**config.mk**
```make
export PLATFORM = ihp-sg13g2
export DESIGN_NAME = mem_arbiter
export DESIGN_NICKNAME = d
export VERILOG_FILES = /design/src/rtl/mem_arbiter_pkg.sv /design/src/rtl/rr_pick2.sv /design/src/rtl/mem_arbiter.sv
export SDC_FILE = /design/constraint.sdc
export NUM_CORES = 1
export LEC_CHECK = 0
export BUFFER_PORTS_ARGS = -buffer_cell sg13g2_buf_2
export CAP_MARGIN = 5
export CORE_AREA = 20 20 277 280
export CTS_BUF_LIST = sg13g2_buf_4
export DETAILED_ROUTE_END_ITERATION = 16
export DIE_AREA = 0 0 297 300
export GPL_TIMING_DRIVEN = 0
export PLACE_DENSITY_LB_ADDON = 0.15
export SKIP_CTS_REPAIR_TIMING = 1
export SYNTH_ARGS = -nofsm -noshare
export SYNTH_HDL_FRONTEND = slang
export SYNTH_SLANG_ARGS = --single-unit
```
**constraint.sdc**
```tcl
create_clock -name clk -period 1.3 [get_ports clk]
set_clock_uncertainty 0.1 [all_clocks]
set_input_delay 0.065 -clock clk [delete_from_list [all_inputs] [get_ports clk]]
set_output_delay 0.065 -clock clk [all_outputs]
set_load 0.05 [all_outputs]
```
**src/rtl/mem_arbiter_pkg.sv**
```systemverilog
// Shared encodings and width defaults for the two-client memory arbiter.
package mem_arbiter_pkg;

    localparam int unsigned ADDR_W_DEF = 28;
    localparam int unsigned LINE_W_DEF = 128;

    typedef enum logic [1:0] {
        IDLE    = 2'd0,
        GRANT_I = 2'd1,
        GRANT_D = 2'd2
    } arb_state_e;

    typedef enum logic {
        CLIENT_I = 1'b0,
        CLIENT_D = 1'b1
    } client_e;

endpackage

```
**src/rtl/rr_pick2.sv**
```systemverilog
// Two-way round-robin next-grant selection; pick is only meaningful when a request is present.
module rr_pick2
    import mem_arbiter_pkg::*;
(
    input  logic    req_i,
    input  logic    req_d,
    input  client_e last_grant,
    output client_e pick
);

    always_comb begin
        pick = CLIENT_I;
        if (req_i && req_d) begin
            pick = (last_grant == CLIENT_I) ? CLIENT_D : CLIENT_I;
        end else if (req_d) begin
            pick = CLIENT_D;
        end
    end

endmodule

```
**src/rtl/mem_arbiter.sv**
```systemverilog
// Arbitrates instruction- and data-cache line requests onto one shared memory port.
module mem_arbiter
    import mem_arbiter_pkg::*;
#(
    parameter int unsigned ADDR_W = ADDR_W_DEF,
    parameter int unsigned LINE_W = LINE_W_DEF
) (
    input  logic              clk,
    input  logic              proc_reset,

    input  logic              i_read,
    input  logic              i_write,
    input  logic [ADDR_W-1:0] i_addr,
    input  logic [LINE_W-1:0] i_wdata,
    output logic [LINE_W-1:0] i_rdata,
    output logic              i_ready,

    input  logic              d_read,
    input  logic              d_write,
    input  logic [ADDR_W-1:0] d_addr,
    input  logic [LINE_W-1:0] d_wdata,
    output logic [LINE_W-1:0] d_rdata,
    output logic              d_ready,

    output logic              mem_read,
    output logic              mem_write,
    output logic [ADDR_W-1:0] mem_addr,
    output logic [LINE_W-1:0] mem_wdata,
    input  logic [LINE_W-1:0] mem_rdata,
    input  logic              mem_ready
);

    arb_state_e state_q, state_d;
    client_e    last_grant_q, last_grant_d;
    client_e    pick;
    logic       i_req, d_req;

    assign i_req   = i_read | i_write;
    assign d_req   = d_read | d_write;
    assign i_rdata = mem_rdata;
    assign d_rdata = mem_rdata;

    rr_pick2 u_pick (
        .req_i      (i_req),
        .req_d      (d_req),
        .last_grant (last_grant_q),
        .pick       (pick)
    );

    always_ff @(posedge clk) begin
        if (proc_reset) begin
            state_q      <= IDLE;
            last_grant_q <= CLIENT_D;
        end else begin
            state_q      <= state_d;
            last_grant_q <= last_grant_d;
        end
    end

    // Ready is masked during reset so an abandoned transaction never completes.
    always_comb begin
        state_d      = state_q;
        last_grant_d = last_grant_q;
        mem_read     = 1'b0;
        mem_write    = 1'b0;
        mem_addr     = '0;
        mem_wdata    = '0;
        i_ready      = 1'b0;
        d_ready      = 1'b0;
        unique case (state_q)
            IDLE: begin
                if (i_req || d_req) begin
                    state_d      = (pick == CLIENT_I) ? GRANT_I : GRANT_D;
                    last_grant_d = pick;
                end
            end
            GRANT_I: begin
                mem_addr  = i_addr;
                mem_wdata = i_wdata;
                mem_write = i_write;
                mem_read  = i_read & ~i_write;
                if (!i_req) begin
                    state_d = IDLE;
                end else begin
                    i_ready = mem_ready & ~proc_reset;
                    if (mem_ready) state_d = IDLE;
                end
            end
            GRANT_D: begin
                mem_addr  = d_addr;
                mem_wdata = d_wdata;
                mem_write = d_write;
                mem_read  = d_read & ~d_write;
                if (!d_req) begin
                    state_d = IDLE;
                end else begin
                    d_ready = mem_ready & ~proc_reset;
                    if (mem_ready) state_d = IDLE;
                end
            end
            default: state_d = IDLE;
        endcase
    end

endmodule

```
==> results of run 1 <==
metal layers:
layer	track usage [%]	vias to the layer above	wire (µm)	share of wire, %
Metal5	0	-	0	0
Metal1	-	3363	-	-
Metal2	16.3	2999	27400	52
Metal3	12.1	78	24800	47
Metal4	0.0387	0	669	1.3
per-stage QoR:
step                      std cells  utilization, %  hold slack [ns]
after detailed placement       1405            19.0            0.163
final                          1417            22.8          0.00857
after global routing           1417            22.8          0.00841
after global placement         1371            18.6            0.165
after CTS                      1409            19.1          0.00117
after floorplan                 637               -           0.0745
where the power goes:
group          total, mW  internal [mW]  switching (mW)
combinational       5.57           2.40            3.17
clock              0.122         0.0860          0.0329
sequential         0.152          0.144         0.00807
cell usage after synthesis (2+ instances only):
library cell,n
dfrbpq_1,3
buf_1,256
nand2b_1,3
o21ai_1,3
nor2b_2,2
nor2_1,3
a21oi_1,2
buf_8,27
buf_2,7
inv_1,157
buf_16,2
a22oi_1,157
a21o_1,2
or2_1,2
nand3b_1,3
path summary, 6_finish.rpt:
| check | slack (ns) | cells past startpoint | from | endpoint |
|---|---|---|---|---|
| setup / recovery | -0.04 | 10 | state_q[1] | mem_addr[10] |
| hold / removal | 0.009 | 2 | proc_reset | last_grant_q |
| setup reg to reg | 0.31 | 6 | state_q[1] | state_q[1] |
| hold reg to reg | 0.24 | 2 | last_grant_q | last_grant_q |
registers in the layout, indices dropped and copies added (netlist names):
register and flops:
state_q 2, last_grant_q 1
cell families (layout without fill, tap and decap cells):
| family | Yosys count | count (layout) | synth area share [%] |
|---|---|---|---|
| compound gates | 164 | 164 | 31.6 |
| simple gates | 18 | 18 | 3.20 |
| other cells | 1 | 3 | 0.129 |
| flops | 3 | 3 | 2.62 |
| buf+inv | 449 | 1229 | 62.4 |
layout make-up:
type                            instances  area (µm²)  share of cell area, %
Timing Repair Buffer                  776        9200                   61.1
Buffer                                292        2800                   18.6
Multi-Input combinational cell        182        1960                   13.0
Inverter                              157         873                   5.80
Sequential cell                         3         151                   1.00
Clock buffer                            3        43.5                  0.289
Tie cell                                3        21.8                  0.145
Clock inverter                          1        5.44                 0.0362
==> flow_summary.json, run 1 <==
{
  "status": "complete, but fails checks",
  "violations": "negative setup slack",
  "fill_cells": 4845,
  "power.density_nw_per_um2": 388,
  "grt.total_usage_pct": 6.99,
  "port_buffers": 734,
  "first_pass_iters": 4,
  "clock_path_buffers": 2,
  "drcViolationCount": 0,
  "crit_slowest_cell": "dfrbpq_2",
  "max_freq_mhz": 744,
  "critical_path_required_ns": 1.13,
  "fp.dieArea_um2": 89100,
  "avgSynthCellArea_um2": 8.85,
  "fanout_violations": 0,
  "grt_overflow": 0,
  "synth_cell_types": 21,
  "gp_congestion": 0.656,
  "grt_pass1_vias": 6391,
  "hold_class": "primary input to flip-flop",
  "tightest_slew_ns": 0.209,
  "vias": 6440,
  "ir_drop_mv": 8.97,
  "tap_cells": 0,
  "place_ws_ns": -0.790,
  "cp-end-kind": "output pin",
  "final_cell_area_um2": 15100,
  "placed_cell_area_um2": 12500,
  "power_mw": 5.84,
  "die_h_um": 300,
  "core_um2": 66000,
  "synth_top_area_cell": "buf_1",
  "antennaDiodeCount": 0,
  "cts_buffers": 3,
  "fin_ws_ns": -0.0437,
  "slew_viol_final": 0,
  "yosysSeqAreaShare_pct": 2.62,
  "drt_iter0_markers": 201,
  "cp-start-kind": "flip-flop",
  "clock_sinks": 3,
  "grt_pass1_wl_um": 65300,
  "critPathKind": "flip-flop to output pin",
  "wl_per_cell_um": 37.3,
  "critical_path_arrival_ns": 1.18,
  "totalWireLength_um": 52900,
  "finalSetupTns_ns": -0.349,
  "ys_area_um2": 5610,
  "period_minus_slack_ns": 1.34,
  "slew_headroom_pct": 91.7,
  "synthFlopType": "dfrbpq_1",
  "clk_latency_ns": 0.15,
  "start_util_pct": 8.51,
  "slowest_delay_ns": 0.20,
  "tritoncts": "built",
  "crit_path_max_fanout": 8,
  "antenna_found_initial": 0,
  "critical-path-top-delay-family": "buffers and inverters",
  "hpwlAfterDp_um": 48900,
  "clkSlewWorstSetupHoldPaths_ns": 0.03,
  "finalHoldViolations": 0,
  "yosysTopAreaCellShare_pct": 33.1,
  "crit_buf_inv": 8,
  "period_share_pct": 103,
  "final_nets": 1865,
  "final_common_cell": "buf_2",
  "layout_common_cells": "620 x buf_2, 260 x buf_1, 157 x a22oi_1",
  "setup_violations": 33,
  "leakage_nw": 3330,
  "core.rowCount": 68,
  "antenna_left": 0,
  "die_w_um": 297,
  "synth_area_leaders": "buf_1 33%, a22oi_1 30%, inv_1 15%, buf_8 11%, dfrbpq_1 2.6%",
  "syn2layout_area_growth_pct": 168,
  "syn-cell-area_um2": 5620,
  "vias_per_cell": 4.54,
  "rsz0062_at_grt": "yes",
  "grt_max_degree": 9,
  "htree_levels": 1,
  "max_cap_violations": 0,
  "drive_gt1_share_pct": 58.2,
  "ys_ff_latch": 3,
  "io_pins": 863,
  "cts_root_buf": "buf_4",
  "ys.warnings.count": 1,
  "cpMostUsedCell": "buf_8",
  "path_cells": "buf_1 -> nor2b_2 -> buf_8 -> buf_8 -> buf_8 -> buf_8 -> buf_8 -> a22oi_1 -> inv_1 -> buf_8",
  "syn_inst": 635
}
No activity file was read; power rests on OpenSTA's default activity.
==> run 2: changes to the inputs <==
Settings changed: GPL_ROUTABILITY_DRIVEN set to 0, PLACE_DENSITY_LB_ADDON 0.15 to unset, REMOVE_ABC_BUFFERS set to 1.
==> flow_summary.json, run 2 (synthesis gave the netlist of run 1 again) <==
{
  "grt_max_degree": 9,
  "slew_headroom_pct": 88.9,
  "largest_register_ffs": 2,
  "power.density_nw_per_um2": 432,
  "fin_ws_ns": -0.0317,
  "critical_path_required_ns": 1.13,
  "swShare_pct": 52.5,
  "tritoncts": "built",
  "clkSlewWorstSetupHoldPaths_ns": 0.03,
  "port_buffers": 478,
  "fill_cells": 4889,
  "drcViolationCount": 0,
  "clock_sinks": 3,
  "power.share.sequential_pct": 3.3,
  "setup_violations": 5,
  "fin_util_pct": 15.8,
  "cpMostUsedCell": "buf_16",
  "hp-start": "mem_ready",
  "layout_common_cells": "381 x buf_2, 157 x a22oi_1, 153 x inv_1",
  "drt_iter0_markers": 332,
  "slowest_delay_ns": 0.19,
  "antennaDiodeCount": 0,
  "critical-path-top-delay-family": "buffers and inverters",
  "hold_class": "primary input to flip-flop",
  "internal_power_mw": 2.14,
  "path_cells": "nor2b_2 -> buf_8 -> buf_16 -> buf_16 -> buf_16 -> buf_16 -> a22oi_1 -> inv_1 -> buf_8",
  "critical_path_arrival_ns": 1.17,
  "syn2layout_area_growth_pct": 86.2,
  "period_share_pct": 102,
  "io_pins": 863,
  "htree_levels": 1,
  "whs_ns": 0.0292,
  "final_cell_area_um2": 10500,
  "fp.dieArea_um2": 89100,
  "status": "complete, but fails checks",
  "core_um2": 66000,
  "grt_pass1_wl_um": 94200,
  "final_common_cell": "buf_2",
  "die_h_um": 300,
  "drive_gt1_share_pct": 61.6,
  "crit_slowest_cell": "dfrbpq_2",
  "tightest_slew_ns": 0.279,
  "regMostFlops": "state_q",
  "placed_cell_area_um2": 7730,
  "final_nets": 1343,
  "grt.total_usage_pct": 11.5,
  "ir_drop_mv": 5.39,
  "cp-end-kind": "output pin",
  "rr_startpoint": "state_q[1]",
  "violations": "negative setup slack",
  "crit_buf_inv": 7,
  "place_ws_ns": -0.567,
  "finalHoldViolations": 0,
  "grt_overflow": 0,
  "antenna_found_initial": 3,
  "crit_path_max_fanout": 8,
  "clk_latency_ns": 0.15,
  "core.rowCount": 68,
  "clock_path_buffers": 2,
  "critPathKind": "flip-flop to output pin",
  "die_w_um": 297,
  "first_pass_iters": 5,
  "pwr-share-comb_pct": 94.0,
  "reg_top3": "state_q x2, last_grant_q x1",
  "power_frac_clock_pct": 2.7,
  "period_minus_slack_ns": 1.33,
  "tap_cells": 0,
  "wl_per_cell_um": 93.3,
  "start_util_pct": 8.51,
  "slew_viol_final": 0,
  "rsz0062_at_grt": "yes",
  "vias": 5486,
  "totalWireLength_um": 83500,
  "vias_per_cell": 6.13,
  "switchingPower_mw": 2.38,
  "grt_pass1_vias": 5233,
  "setup.worst_path.start": "state_q[1]",
  "hpwlAfterDp_um": 77900,
  "max_cap_violations": 0,
  "leakage_nw": 3590,
  "fanout_violations": 0,
  "cp-start-kind": "flip-flop",
  "cts_buffers": 3,
  "cts_root_buf": "buf_4",
  "max_freq_mhz": 751,
  "antenna_left": 0
}
run 2: cell count changes in the layout (fill, tap and decap cells not counted), moves of 2 or more:
| cell | change |
|---|---|
| inv_2 | -5 |
| inv_1 | +5 |
| buf_4 | +2 |
| buf_8 | -40 |
| buf_2 | -239 |
| buf_16 | +7 |
| buf_1 | -253 |
run 2: worst reg2reg max path, delay by kind of cell (launching register included):
family | cells | stage delay [ns]
buf+inv | 3 | 0.27
flops | 1 | 0.19
compound gates | 1 | 0.08
simple gates | 2 | 0.22
run 2: through the flow:
stage               TNS, ns  power (mW)  std cells
floorplan           -189.97        1.96        345
global placement    -352.29        3.26        823
detailed placement   -41.07        3.24        880
CTS                  -68.36        3.37        884
global route          -1.99        4.75        895
finish              -0.0847        4.52        895
run 2: cell type report:
type	count	area, µm²	area share (%)
sequential	3	151	1.44
timing repair buffer	546	7410	70.9
tie	3	21.8	0.208
clock inverter	1	5.44	0.0520
multi-input combinational	182	1960	18.8
clock buffer	3	43.5	0.416
inverter	157	864	8.26
run 2: final timing paths:
kind         cells past startpoint  slack, ns            end
max reg2reg                      6       0.33     state_q[1]
min                              3       0.03     state_q[1]
max                              9      -0.03  mem_wdata[28]
min reg2reg                      2       0.24   last_grant_q
run 2: per-layer routing:
metal   part of all wire (%)  vias up  global-route usage (%)  routed length (µm)
Metal3                    44      300                    18.4               36700
Metal5                    14        -                    6.03               11400
Metal2                    37     2728                    19.1               30900
Metal1                     -     2316                       -                   -
Metal4                   5.3      142                    2.00                4430
run 2: power groups by stage:
stage | sequential, mW | combinational, mW | clock [mW]
floorplan | 0.149 | 1.81 | 0
global placement | 0.151 | 3.11 | 0
finish | 0.150 | 4.25 | 0.123
detailed placement | 0.152 | 3.09 | 0
global route | 0.151 | 4.47 | 0.132
CTS | 0.151 | 3.09 | 0.123
==> run 3: changes to the inputs <==
Clock period 1.3 ns to 1.57 ns, I/O delays scaled along.
==> flow_summary.json, run 3 (synthesis gave the netlist of run 1 again) <==
{
  "status": "complete, no violations",
  "power.density_nw_per_um2": 356,
  "antenna_left": 0,
  "placed_cell_area_um2": 7730,
  "cp-end-kind": "output pin",
  "cts_root_buf": "buf_4",
  "whs_ns": 0.0104,
  "die_h_um": 300,
  "leakage_nw": 3640,
  "fanout_violations": 0,
  "grt_pass1_wl_um": 94200,
  "fin_util_pct": 12.4,
  "drive_gt1_share_pct": 60.0,
  "tap_cells": 0,
  "start_util_pct": 8.51,
  "cpMostUsedCell": "buf_4",
  "tritoncts": "built",
  "core.rowCount": 68,
  "port_buffers": 478,
  "period_minus_slack_ns": 1.51,
  "grt.total_usage_pct": 11.5,
  "hpwlAfterDp_um": 77900,
  "r2r_setup_slack_ns": 0.48,
  "critical_path_required_ns": 1.39,
  "core_um2": 66000,
  "finalSetupTns_ns": 0,
  "cts_buffers": 3,
  "rsz0062_at_grt": "yes",
  "io_pins": 863,
  "final_cell_area_um2": 8190,
  "vias": 5391,
  "cp-start-kind": "flip-flop",
  "clock_path_buffers": 2,
  "layout_common_cells": "478 x buf_2, 157 x a22oi_1, 157 x inv_1",
  "clock_sinks": 3,
  "critical-path-top-delay-family": "buffers and inverters",
  "fp.dieArea_um2": 89100,
  "regMostFlops": "state_q",
  "crit_slowest_cell": "dfrbpq_2",
  "grt_overflow": 0,
  "reg_top3": "state_q x2, last_grant_q x1",
  "path_cells": "nor2b_2 -> buf_4 -> buf_4 -> buf_2 -> buf_2 -> a22oi_1 -> inv_1 -> buf_4",
  "tightest_slew_ns": 0.283,
  "largest_register_ffs": 2,
  "vias_per_cell": 6.08,
  "slew_viol_final": 0,
  "clk_latency_ns": 0.15,
  "max_cap_violations": 0,
  "max_freq_mhz": 661,
  "crit_path_max_fanout": 8,
  "die_w_um": 297,
  "wl_metal2_um": 30600,
  "grt_max_degree": 9,
  "period_share_pct": 96.3,
  "first_pass_iters": 4,
  "final_nets": 1334,
  "slowest_delay_ns": 0.20,
  "crit_buf_inv": 6,
  "power_mw": 2.91,
  "antenna_found_initial": 3,
  "route.metal3.wl_um": 36600,
  "drcViolationCount": 0,
  "critPathKind": "flip-flop to output pin",
  "wl_per_cell_um": 93.0,
  "hold_class": "primary input to flip-flop",
  "totalWireLength_um": 82500,
  "ir_drop_mv": 4.46,
  "syn2layout_area_growth_pct": 45.7,
  "htree_levels": 1,
  "finalHoldViolations": 0,
  "setup_violations": 0,
  "grt_pass1_vias": 5233,
  "metal4_length_um": 3830,
  "clkSlewWorstSetupHoldPaths_ns": 0.03,
  "drt_iter0_markers": 266,
  "critical_path_arrival_ns": 1.33,
  "final_common_cell": "buf_2",
  "slew_headroom_pct": 88.7
}
-- run 3: per-layer routing --
layer | global-route usage, % | part of all wire [%]
Metal2 | 19.1 | 37
Metal3 | 18.4 | 44
Metal4 | 2.00 | 4.6
Metal5 | 6.03 | 14
-- run 3: final cells by class --
type                       count  area [µm²]
multi-input combinational    182        1960
clock buffer                   3        43.5
fill                        5102       57800
antenna                        1        5.44
clock inverter                 1        5.44
inverter                     157         856
sequential                     3         151
tie                            3        21.8
timing repair buffer         537        5140
-- run 3: through the flow --
stage	worst slack [ns]	instances
2_1_floorplan	-0.972	345
3_3_place_gp	-2.33	823
3_5_place_dp	-0.311	880
4_1_cts	-0.491	884
5_1_grt	-0.0305	886
6_report	0.0578	887
-- run 3: path summary, 6_finish.rpt --
check | from | end | depth (start not counted)
min reg2reg | last_grant_q | last_grant_q | 2
max | state_q[1] | mem_wdata[76] | 8
min | proc_reset | last_grant_q | 2
max reg2reg | state_q[1] | state_q[1] | 6
-- run 3: power by group --
group	switching, mW	internal (mW)
clock network	0.0276	0.0712
registers	0.00757	0.119
logic	1.81	0.875
total	1.84	1.07
-- run 3: worst reg2reg max path, stage by stage, from the launching register on --
cell and delay [ns]:
dfrbpq_2 0.20, nor2b_2 0.12, buf_4 0.12, buf_4 0.12, buf_2 0.14, nand3b_1 0.10
a21oi_1 0.08
